## src/rtl/wb_bus_arbiter.sv

```systemverilog
// wb_bus_arbiter: two-master / one-slave Wishbone arbiter.
// Master 0 is instruction fetch and master 1 is the data stage. The grant is
// registered and held until the owner drops cyc, so multi-beat cycles are
// never split. When the owner releases, the bus is handed straight to the
// other master if it is requesting; there is no idle cycle in between.
// Optional macro WB_ARB_TIMEOUT_EN: a stalled slave produces a forced one-cycle
// error after TIMEOUT_CYCLES strobed cycles without ack/err.
module wb_bus_arbiter #(
  parameter int unsigned DATA_PRIORITY  = 1,
  parameter int unsigned TIMEOUT_CYCLES = 255
) (
  input  logic        clk_i,
  input  logic        rst_i,
  input  logic        m0_cyc_i,
  input  logic        m0_stb_i,
  input  logic        m0_we_i,
  input  logic [3:0]  m0_sel_i,
  input  logic [31:0] m0_addr_i,
  input  logic [31:0] m0_dat_i,
  output logic [31:0] m0_dat_o,
  output logic        m0_ack_o,
  output logic        m0_err_o,
  input  logic        m1_cyc_i,
  input  logic        m1_stb_i,
  input  logic        m1_we_i,
  input  logic [3:0]  m1_sel_i,
  input  logic [31:0] m1_addr_i,
  input  logic [31:0] m1_dat_i,
  output logic [31:0] m1_dat_o,
  output logic        m1_ack_o,
  output logic        m1_err_o,
  output logic        s_cyc_o,
  output logic        s_stb_o,
  output logic        s_we_o,
  output logic [3:0]  s_sel_o,
  output logic [31:0] s_addr_o,
  output logic [31:0] s_dat_o,
  input  logic [31:0] s_dat_i,
  input  logic        s_ack_i,
  input  logic        s_err_i,
  output logic [1:0]  grant_o
);

  if (TIMEOUT_CYCLES < 2) begin : g_bad_timeout
    $error("wb_bus_arbiter: TIMEOUT_CYCLES must be >= 2");
  end

  typedef enum logic [1:0] {IDLE, GNT0, GNT1} state_t;

  state_t state;
  logic   req0;
  logic   req1;
  logic   tmo;

`ifdef WB_ARB_TIMEOUT_EN
  localparam int unsigned CW = $clog2(TIMEOUT_CYCLES + 1);

  logic [CW-1:0] cnt;
  logic          blk0;
  logic          blk1;

  assign tmo  = (state != IDLE) && (cnt == CW'(TIMEOUT_CYCLES));
  // A master cut off by a timeout must drop cyc before it can be granted again.
  assign req0 = m0_cyc_i & ~blk0;
  assign req1 = m1_cyc_i & ~blk1;

  // Stall counter: cleared whenever a new grant can start or the slave answers.
  always_ff @(posedge clk_i or posedge rst_i) begin
    if (rst_i) begin
      cnt <= '0;
    end else if ((state == IDLE) || tmo || s_ack_i || s_err_i ||
                 ((state == GNT0) && !m0_cyc_i) ||
                 ((state == GNT1) && !m1_cyc_i)) begin
      cnt <= '0;
    end else if (s_stb_o) begin
      cnt <= cnt + 1'b1;
    end
  end

  // Block flags: set on a forced error, cleared once that master drops cyc.
  always_ff @(posedge clk_i or posedge rst_i) begin
    if (rst_i) begin
      blk0 <= 1'b0;
      blk1 <= 1'b0;
    end else begin
      if (tmo && (state == GNT0))
        blk0 <= 1'b1;
      else if (!m0_cyc_i)
        blk0 <= 1'b0;
      if (tmo && (state == GNT1))
        blk1 <= 1'b1;
      else if (!m1_cyc_i)
        blk1 <= 1'b0;
    end
  end
`else
  assign tmo  = 1'b0;
  assign req0 = m0_cyc_i;
  assign req1 = m1_cyc_i;
`endif

  // Arbitration FSM; grant_o is registered alongside the state.
  always_ff @(posedge clk_i or posedge rst_i) begin
    if (rst_i) begin
      state   <= IDLE;
      grant_o <= 2'b00;
    end else begin
      case (state)
        IDLE: begin
          if (req0 && req1) begin
            if (DATA_PRIORITY != 0) begin
              state   <= GNT1;
              grant_o <= 2'b10;
            end else begin
              state   <= GNT0;
              grant_o <= 2'b01;
            end
          end else if (req0) begin
            state   <= GNT0;
            grant_o <= 2'b01;
          end else if (req1) begin
            state   <= GNT1;
            grant_o <= 2'b10;
          end
        end
        GNT0: begin
          if (tmo) begin
            state   <= IDLE;
            grant_o <= 2'b00;
          end else if (!m0_cyc_i) begin
            if (req1) begin
              state   <= GNT1;
              grant_o <= 2'b10;
            end else begin
              state   <= IDLE;
              grant_o <= 2'b00;
            end
          end
        end
        GNT1: begin
          if (tmo) begin
            state   <= IDLE;
            grant_o <= 2'b00;
          end else if (!m1_cyc_i) begin
            if (req0) begin
              state   <= GNT0;
              grant_o <= 2'b01;
            end else begin
              state   <= IDLE;
              grant_o <= 2'b00;
            end
          end
        end
        default: begin
          state   <= IDLE;
          grant_o <= 2'b00;
        end
      endcase
    end
  end

  // Combinational bus mux: owner drives the slave, slave responses return to the owner only.
  always_comb begin
    s_cyc_o  = 1'b0;
    s_stb_o  = 1'b0;
    s_we_o   = 1'b0;
    s_sel_o  = '0;
    s_addr_o = '0;
    s_dat_o  = '0;
    m0_dat_o = '0;
    m0_ack_o = 1'b0;
    m0_err_o = 1'b0;
    m1_dat_o = '0;
    m1_ack_o = 1'b0;
    m1_err_o = 1'b0;
    case (state)
      GNT0: begin
        s_cyc_o  = m0_cyc_i & ~tmo;
        s_stb_o  = m0_stb_i & ~tmo;
        s_we_o   = m0_we_i;
        s_sel_o  = m0_sel_i;
        s_addr_o = m0_addr_i;
        s_dat_o  = m0_dat_i;
        m0_dat_o = s_dat_i;
        m0_ack_o = s_ack_i & ~tmo;
        m0_err_o = s_err_i | tmo;
      end
      GNT1: begin
        s_cyc_o  = m1_cyc_i & ~tmo;
        s_stb_o  = m1_stb_i & ~tmo;
        s_we_o   = m1_we_i;
        s_sel_o  = m1_sel_i;
        s_addr_o = m1_addr_i;
        s_dat_o  = m1_dat_i;
        m1_dat_o = s_dat_i;
        m1_ack_o = s_ack_i & ~tmo;
        m1_err_o = s_err_i | tmo;
      end
      default: ;
    endcase
  end

endmodule
```

## config.mk

```make
export PLATFORM = ihp-sg13g2
export DESIGN_NAME = wb_bus_arbiter
export DESIGN_NICKNAME = d
export VERILOG_FILES = /design/src/rtl/wb_bus_arbiter.sv
export SDC_FILE = /design/constraint.sdc
export NUM_CORES = 1
export LEC_CHECK = 0
export BUFFER_PORTS_ARGS = -buffer_cell sg13g2_buf_4
export CORE_UTILIZATION = 33
export DETAILED_ROUTE_END_ITERATION = 7
export PLACE_DENSITY = 0.83
export SYNTH_ARGS = -nofsm -noshare
export SYNTH_HDL_FRONTEND = slang
export SYNTH_SLANG_ARGS = --single-unit
```

## constraint.sdc

```tcl
create_clock -name clk_i -period 0.8 [get_ports clk_i]
set_input_delay 0.08 -clock clk_i [delete_from_list [all_inputs] [get_ports clk_i]]
set_output_delay 0.08 -clock clk_i [all_outputs]
set_load 0.02 [all_outputs]
```

==> reports/qor.yml, run 1 <==
largest_reg_flops: 2
rsz0062_at_grt: "yes"
cts.clk_slew.worst_paths_ns: 0.03
layout.nets: 867
num_vias: 3781
ff_latch_area_um2: 101.6
fanout_violations: 0
min_from: "m1_cyc_i"
yosysWarningCount: 1
maxSlewViolCount: 0
regMostFlops: "grant_o"
p_sw_mw: 1.073
hold_violations: 0
worstMarginPinSlew_ns: 0.1352
synthSimpleGateAreaFrac: 0.4782
pin_count: 319
fin_crit_sh: 1.419
antenna_found_initial: 0
synth_top_cell_area_share: 0.2747
sw_frac_of_total: 0.3784
ys_ff_latch: 2
grt_usage: 0.1501
cts_hold_buf: 0
area_delta_synth_final_pct: 176.2
dp.cells: 672
status: "complete, but fails checks"
finalSetupViolCount: 142
final.min_clock_period_ns: 1.135
setup_ws_ns: -0.3355
drt_iter0_markers: 367
synth_area_leaders: "nand3b_1, o21ai_1, and2_1"
synthCells: 323
power.density_nw_per_um2: 312.9
die_area_um2: 18150
pwr-share-clk: 0.066
port_buffers: 318
power_frac_comb: 0.880
worstHoldPathType: "primary input to register"
p_leak_nw: 208.1
viasPerCell: 5.504
crit_fanout: 6
cts_buffer_depth: 2
grt_pass1_vias: 3471
ff2ff_path_depth: 7
crit_arrival_ns: 1.06
synth_comb_area_leader: "simple AND/OR/NAND/NOR gates"
cts_root_buf: "buf_4"
diodes: 0
r2r_setup_slack_ns: -0.11
overflow: 0
gp_routability_congestion: 0.6576
grt_pass1_wl_um: 28830
required_ns: 0.72
relSlewSlack: 0.9461
synth-seq-area-share: 0.02985
synth_cell_types: 11
synth_mux_area_frac: 0.005528
violations: "negative setup slack"
cts_buffers: 3
worstHoldPathCells: 2
syn-num-nets: 501
synth_compound_area_frac: 0.1990
cts.htree.levels: 1
wirelength_um: 23670
clock_latency_ns: 0.16
cp-end-kind: "primary output"
die_w_um: 134.7
detail-route-antenna-nets: 0
synth_area_um2: 3282
mostFrequentLayoutCell: "buf_4"
drc: 0
fill_cells: 232
path_class: "register to primary output"
r2r-start: "grant_o[1]$_DFFE_PP0P_"
vdd_drop_max_uv: 5273
grt_max_degree: 9
synth.avg_cell_area_um2: 10.16
initial_core_util: 0.3361
reg.largest.list: "grant_o x2"
power_frac_seq: 0.054
final_cell_mix: "buf_4, o21ai_1, inv_1"
drive_gt1_frac: 0.5721
synthXorXnorAreaFrac: 0
startpoint_type: "register"
clock_sinks: 2
cts_tree: "built"
fin_skew_ns: 0.004250
maxCapViolCount: 0
die_h_um: 134.7
core-area_um2: 9765
p_int_mw: 1.763
dp_hpwl_um: 17470
holdPathEnd: "grant_o[1]$_DFFE_PP0P_"
fin_cells: 687
fmax_mhz: 880.7
dp_slack_ns: -0.1429
num_tap_cells: 0
synth_area_leader_cell: "nand3b_1"
firstDrtPassIters: 4
multi_input_area_um2: 2270
r2r-end: "grant_o[0]$_DFFE_PP0P_"
placementRows: 26
wl_per_cell_um: 34.45
[metrics by stage]
step,cell area [um^2],util,setup TNS [ns],power [mW],hold slack [ns]
2_1_floorplan,3308,-,0,1.052,0.1665
6_report,9067,0.9285,-34.53,2.837,0.08990
3_3_place_gp,8021,0.8214,-2.087,2.184,0.2417
5_1_grt,9067,0.9285,-40.91,2.958,0.09166
4_1_cts,8680,0.8889,-26.40,2.609,0.08313
3_5_place_dp,8029,0.8222,-6.294,2.223,0.2423
[worst max path at each step]
stage	start	endpoint	slack, ns	depth (start not counted)
floorplan	grant_o[1]$_DFFE_PP0P_	s_addr_o[10]	0.0009	4
global placement	grant_o[0]$_DFFE_PP0P_	m0_dat_o[14]	-0.05	5
detailed placement	grant_o[1]$_DFFE_PP0P_	s_we_o	-0.14	6
CTS	grant_o[1]$_DFFE_PP0P_	s_addr_o[13]	-0.25	6
global route	grant_o[0]$_DFFE_PP0P_	s_dat_o[0]	-0.37	5
finish	grant_o[1]$_DFFE_PP0P_	s_dat_o[19]	-0.34	6
[cells in the mapped netlist]
master     n
nor2_1     1
buf_8     18
and2_1    69
nand3b_1  71
dfrbpq_1   2
o21ai_1   72
nor2b_2    2
nand2b_1   1
buf_2     14
mux2_1     1
inv_1     72
[layout make-up]
type | instances | share of cell area
sequential | 2 | 0.01121
timing repair buffer | 393 | 0.6904
inverter | 72 | 0.04323
clock buffer | 3 | 0.004803
multi-input combinational | 217 | 0.2503
[repair_timing]
action	4_1_cts	5_1_grt
pin swaps	37	14
setup buffers	11	3
gates resized for setup	62	48
setup endpoints to repair	141	143
[cell families after synthesis]
logic type      after synthesis
mux                           1
compound gates               72
simple gates                144
flops                         2
buf+inv                     104
[critical path: stages (launching register included)]
cell,delay (ns)
dfrbpq_2,0.21
nand2b_1,0.12
buf_8,0.11
buf_16,0.08
buf_2,0.09
o21ai_1,0.14
buf_4,0.15
[routing by layer]
metal | vias to the layer above | track usage | wire length, um
Metal1 | 1751 | - | -
Metal2 | 1791 | 0.3836 | 11400
Metal3 | 239 | 0.2340 | 10250
Metal4 | 0 | 0 | 2023
Metal5 | - | 0 | 0
[power by group through the flow]
stage / logic [mW] / clock network, mW / registers (mW)
after floorplan: 0.895 / 0 / 0.157
after global placement: 2.03 / 0 / 0.154
after detailed placement: 2.07 / 0 / 0.155
after CTS: 2.28 / 0.177 / 0.153
after global routing: 2.61 / 0.196 / 0.155
final: 2.50 / 0.187 / 0.154
Note: power is estimated with default switching activity, not from simulation.
==> run 2, diff against run 1 <==
--- a/config.mk
+++ b/config.mk
@@ -9,6 +9,7 @@
 export CORE_UTILIZATION = 33
 export DETAILED_ROUTE_END_ITERATION = 7
 export PLACE_DENSITY = 0.83
+export SETUP_SLACK_MARGIN = 0.05
 export SYNTH_ARGS = -nofsm -noshare
 export SYNTH_HDL_FRONTEND = slang
 export SYNTH_SLANG_ARGS = --single-unit
==> reports/qor.yml, run 2 (synthesis results as in run 1) <==
layout.nets: 857  # was 867
wl_metal3_um: 9869  # was 10250 um
hold_violations: 0  # unchanged
wirelength_um: 21780  # was 23670 um
die_w_um: 134.7  # unchanged
clock_latency_ns: 0.15  # was 0.16 ns
initial_core_util: 0.3361  # unchanged
cts_hold_buf: 0  # unchanged
pin_count: 319  # unchanged
worstMarginPinSlew_ns: 0.1291  # was 0.1352 ns
r2r-end: "grant_o[0]$_DFFE_PP0P_"  # unchanged
r2r-start: "grant_o[0]$_DFFE_PP0P_"  # was grant_o[1]$_DFFE_PP0P_
status: "complete, but fails checks"  # unchanged
drive_gt1_frac: 0.5628  # was 0.5721
startpoint_type: "register"  # unchanged
cts.htree.levels: 1  # unchanged
drc: 0  # unchanged
maxCapViolCount: 0  # unchanged
pwr-share-clk: 0.067  # was 0.066
crit_fanout: 7  # was 6
ff2ff_path_depth: 4  # was 7
design_area_um2: 8754  # was 9067 um^2
die_area_um2: 18150  # unchanged
num_vias: 3598  # was 3781
p_sw_mw: 1.000  # was 1.073 mW
grt_usage: 0.1459  # was 0.1501
dp.cells: 665  # was 672
power_frac_seq: 0.057  # was 0.054
power.density_nw_per_um2: 303.3  # was 312.9 nW/um^2
overflow: 0  # unchanged
cts_tree: "built"  # unchanged
drt_iter0_markers: 346  # was 367
cp-end-kind: "primary output"  # unchanged
violations: "negative setup slack"  # unchanged
r2r_setup_slack_ns: 0.03  # was -0.11 ns
core-area_um2: 9765  # unchanged
fanout_violations: 0  # unchanged
sw_frac_of_total: 0.3768  # was 0.3784
regMostFlops: "grant_o"  # unchanged
detail-route-antenna-nets: 0  # unchanged
path_class: "register to primary output"  # unchanged
vdd_drop_max_uv: 3257  # was 5273 uV
relSlewSlack: 0.9485  # was 0.9461
holdPathEnd: "grant_o[1]$_DFFE_PP0P_"  # unchanged
fmax_mhz: 932.7  # was 880.7 MHz
largest_reg_flops: 2  # unchanged
gp_routability_congestion: 0.6521  # was 0.6576
wirelength_metal2_um: 10680  # was 11400 um
final.min_clock_period_ns: 1.072  # was 1.135 ns
mostFrequentLayoutCell: "buf_4"  # unchanged
setup_ws_ns: -0.2721  # was -0.3355 ns
dp_slack_ns: -0.1111  # was -0.1429 ns
fin_skew_ns: 0.0009931  # was 0.004250 ns
cts_root_buf: "buf_4"  # unchanged
cts_buffers: 3  # unchanged
grt_pass1_wl_um: 28230  # was 28830 um
crit_arrival_ns: 0.99  # was 1.06 ns
ff_latch_area_um2: 101.6  # unchanged
diodes: 0  # unchanged
dp_hpwl_um: 18030  # was 17470 um
worstHoldPathCells: 2  # unchanged
p_int_mw: 1.654  # was 1.763 mW
place_area_um2: 7991  # was 8029 um^2
fin_cells: 677  # was 687
cts_buffer_depth: 2  # unchanged
wl_metal4_um: 1238  # was 2023 um
required_ns: 0.72  # about the same
finalSetupViolCount: 140  # was 142
p_leak_nw: 205.1  # was 208.1 nW
power_frac_comb: 0.876  # was 0.880
reg.largest.list: "grant_o x2"  # unchanged
port_buffers: 318  # unchanged
final_cell_mix: "buf_4, o21ai_1, inv_1"  # unchanged
placementRows: 26  # unchanged
wl_per_cell_um: 32.18  # was 34.45 um
min_from: "m1_cyc_i"  # unchanged
worstHoldPathType: "primary input to register"  # unchanged
fin_crit_sh: 1.340  # was 1.419
viasPerCell: 5.315  # was 5.504
clock_sinks: 2  # unchanged
grt_pass1_vias: 3447  # was 3471
cts.clk_slew.worst_paths_ns: 0.02  # was 0.03 ns
firstDrtPassIters: 4  # unchanged
num_tap_cells: 0  # unchanged
multi_input_area_um2: 2253  # was 2270 um^2
die_h_um: 134.7  # unchanged
area_delta_synth_final_pct: 166.7  # was 176.2%
grt_max_degree: 9  # unchanged
fill_cells: 315  # was 232
setup_tns_ns: -28.40  # was -34.53 ns
antenna_found_initial: 0  # unchanged
maxSlewViolCount: 0  # unchanged
rsz0062_at_grt: "yes"  # unchanged
[run 2: per-layer routing]
metal,track usage,part of all wire
Metal4,0.008079,0.057
Metal5,0,0
Metal3,0.2371,0.45
Metal2,0.3521,0.49
[run 2: cell type report]
type / count / area share
Clock buffer: 3 / 0.004974
Inverter: 72 / 0.04477
Multi-Input combinational cell: 217 / 0.2574
Sequential cell: 2 / 0.01161
Timing Repair Buffer: 383 / 0.6812
[run 2: worst max-delay path by stage]
stage / startpoint / endpoint / depth (start not counted)
after floorplan: grant_o[1]$_DFFE_PP0P_ / s_addr_o[10] / 4
after global placement: grant_o[0]$_DFFE_PP0P_ / s_dat_o[23] / 5
after detailed placement: grant_o[0]$_DFFE_PP0P_ / s_addr_o[4] / 5
after CTS: grant_o[1]$_DFFE_PP0P_ / s_addr_o[8] / 5
after global routing: grant_o[0]$_DFFE_PP0P_ / m1_dat_o[20] / 6
final: grant_o[0]$_DFFE_PP0P_ / m1_dat_o[20] / 6
[run 2: power by group through the flow]
stage / clock network [mW] / registers [mW] / logic [mW]
after global routing: 0.191 / 0.154 / 2.44
after CTS: 0.181 / 0.151 / 2.19
after global placement: 0 / 0.152 / 2.03
final: 0.178 / 0.153 / 2.32
after detailed placement: 0 / 0.154 / 2.07
after floorplan: 0 / 0.157 / 0.895
[run 2: repair_timing]
action                                  CTS  global route
endpoints found under the setup margin  142           143
pin swaps                                14            34
setup buffers                             7             3
resized for setup                        44            45
[run 2: metrics by stage]
stage / total power, mW / util / hold WS (ns)
2_1_floorplan: 1.052 / - / 0.1665
5_1_grt: 2.783 / 0.8965 / 0.07927
3_3_place_gp: 2.185 / 0.8183 / 0.2418
6_report: 2.655 / 0.8965 / 0.08394
3_5_place_dp: 2.224 / 0.8183 / 0.2417
4_1_cts: 2.519 / 0.8580 / 0.08130
[run 2: worst max-delay path: stages (launching register included)]
cell	delay (ns)
dfrbpq_2	0.21
buf_1	0.10
nor2b_2	0.09
buf_8	0.11
buf_2	0.09
and2_1	0.12
buf_4	0.12
==> run 3, diff against run 2 <==
--- a/config.mk
+++ b/config.mk
@@ -5,10 +5,11 @@
 export SDC_FILE = /design/constraint.sdc
 export NUM_CORES = 1
 export LEC_CHECK = 0
+export ABC_AREA = 1
 export BUFFER_PORTS_ARGS = -buffer_cell sg13g2_buf_4
-export CORE_UTILIZATION = 33
+export CORE_UTILIZATION = 36
 export DETAILED_ROUTE_END_ITERATION = 7
-export PLACE_DENSITY = 0.83
+export PLACE_DENSITY = 0.84
 export SETUP_SLACK_MARGIN = 0.05
 export SYNTH_ARGS = -nofsm -noshare
 export SYNTH_HDL_FRONTEND = slang
==> constraint.sdc (replaced) <==
create_clock -name clk_i -period 0.8 [get_ports clk_i]
set_input_delay 0.12 -clock clk_i [delete_from_list [all_inputs] [get_ports clk_i]]
set_output_delay 0.12 -clock clk_i [all_outputs]
set_load 0.005 [all_outputs]
==> reports/qor.yml, run 3 <==
grt_max_degree: 9
synth_top_cell_area_share: 0.3964  # was 0.2747
synth_cell_types: 12  # was 11
die_h_um: 138.3  # was 134.7 um
place_area_um2: 8343  # was 7991 um^2
cts_hold_buf: 0  # unchanged
cts_root_buf: "buf_4"  # unchanged
die_w_um: 138.3  # was 134.7 um
port_buffers: 318  # unchanged
synth-seq-area-share: 0.02548  # was 0.02985
yosys.cell_count.top_type: "nand2_2"
cts_buffers: 3  # unchanged
initial_core_util: 0.3808  # was 0.3361
synth_area_um2: 3845  # was 3282 um^2
synth_area_leaders: "nand2_2, nand2_1, buf_16"  # was nand3b_1, o21ai_1, and2_1
dp_slack_ns: -0.2196  # was -0.1111 ns
failed_stage: "global routing (5_1_grt)"
ys_ff_latch: 2  # unchanged
clock_sinks: 2  # unchanged
worst_endpoint: "s_dat_o[11]"
worst-ep-kind: "output port"
yosysWarningCount: 1  # unchanged
cts.htree.levels: 1  # unchanged
synth.avg_cell_area_um2: 10.92  # was 10.16 um^2
dp_hpwl_um: 16890  # was 18030 um
synthCells: 352  # was 323
synth_area_leader_cell: "nand2_2"  # was nand3b_1
synth_flop_cell: "dfrbpq_1"  # unchanged
stop_error: "[ERROR DPL-0038] Utilization greater than 100%, impossible to legalize"
cts_buffer_depth: 2  # unchanged
placementRows: 26  # unchanged
synth_common_cells: "nand2_2, nand2_1, nor2_1"  # was inv_1, o21ai_1, nand3b_1
gp_routability_congestion: 0.6268  # was 0.6521
status: "stopped before the end"  # was complete, but fails checks
syn-num-nets: 530  # was 501
pin_count: 319  # unchanged
dp.cells: 695  # was 665
-- run 3: cells by family after synthesis --
logic type,count (synthesis),share of synthesized area
buf+inv,61,0.2647
flops,2,0.02548
simple gates,289,0.7098
-- run 3: stage by stage --
stage | hold slack, ns | TNS, ns | utilization
2_1_floorplan | 0.2097 | 0 | -
3_3_place_gp | 0.2845 | -13.74 | 0.8264
3_5_place_dp | 0.2852 | -18.69 | 0.8264
4_1_cts | 0.1312 | -31.25 | 0.9091
-- run 3: repair_timing --
item / in CTS
gates resized for setup: 107
endpoints found under the setup margin: 140
pin swaps: 9
setup buffers: 13
hold endpoints to repair: 0
==> run 4, diff against run 3 <==
--- a/config.mk
+++ b/config.mk
@@ -9,8 +9,7 @@
 export BUFFER_PORTS_ARGS = -buffer_cell sg13g2_buf_4
 export CORE_UTILIZATION = 36
 export DETAILED_ROUTE_END_ITERATION = 7
-export PLACE_DENSITY = 0.84
-export SETUP_SLACK_MARGIN = 0.05
+export PLACE_DENSITY_LB_ADDON = 0.15
 export SYNTH_ARGS = -nofsm -noshare
 export SYNTH_HDL_FRONTEND = slang
 export SYNTH_SLANG_ARGS = --single-unit
==> reports/qor.yml, run 4 <==
failed_stage: "global routing (5_1_grt)"  # unchanged
die_w_um: 138.3  # unchanged
placementRows: 26  # unchanged
synth_cell_types: 12  # unchanged
cts_buffers: 3  # unchanged
cts_buffer_depth: 2  # unchanged
cts.htree.levels: 1  # unchanged
port_buffers: 318  # unchanged
synth.avg_cell_area_um2: 10.92  # unchanged
initial_core_util: 0.3808  # unchanged
gp_routability_congestion: 0.6301  # was 0.6268
die_h_um: 138.3  # unchanged
synth_flop_cell: "dfrbpq_1"  # unchanged
synth_area_leaders: "nand2_2, nand2_1, buf_16"  # unchanged
worst-ep-kind: "output port"  # unchanged
syn-num-nets: 530  # unchanged
synth_common_cells: "nand2_2, nand2_1, nor2_1"  # unchanged
synth_top_cell_area_share: 0.3964  # unchanged
ys_ff_latch: 2  # unchanged
stop_error: "[ERROR DPL-0038] Utilization greater than 100%, impossible to legalize"  # unchanged
synth_area_um2: 3845  # unchanged
yosys.cell_count.top_type: "nand2_2"  # unchanged
pin_count: 319  # unchanged
yosysWarningCount: 1  # unchanged
grt_max_degree: 9
clock_sinks: 2  # unchanged
synth-seq-area-share: 0.02548  # unchanged
cts_root_buf: "buf_4"  # unchanged
synth_area_leader_cell: "nand2_2"  # unchanged
synthCells: 352  # unchanged
worst_endpoint: "s_addr_o[17]"  # was s_dat_o[11]
dp_hpwl_um: 17070  # was 16890 um
status: "stopped before the end"  # unchanged
-- run 4: timing repair --
item,4_1_cts
hold buffers,0
setup buffers,14
setup endpoints to repair,140
gates resized for setup,175
pin swaps,50
-- run 4: per-stage QoR --
step           std cells  hold WS, ns  setup WS (ns)  utilization  instance area [um^2]
2_1_floorplan        352       0.2097        0.05077            -                  3845
3_3_place_gp         691       0.2900        -0.1255       0.8230                  8308
3_5_place_dp         691       0.2933        -0.1605       0.8230                  8308
4_1_cts              708       0.1399        -0.2574       0.9797                  9890
-- run 4: logic make-up after synthesis --
kind of cell,Yosys count,synth area share
DFF,2,0.02548
buffers and inverters,61,0.2647
and+or+nand+nor,289,0.7098
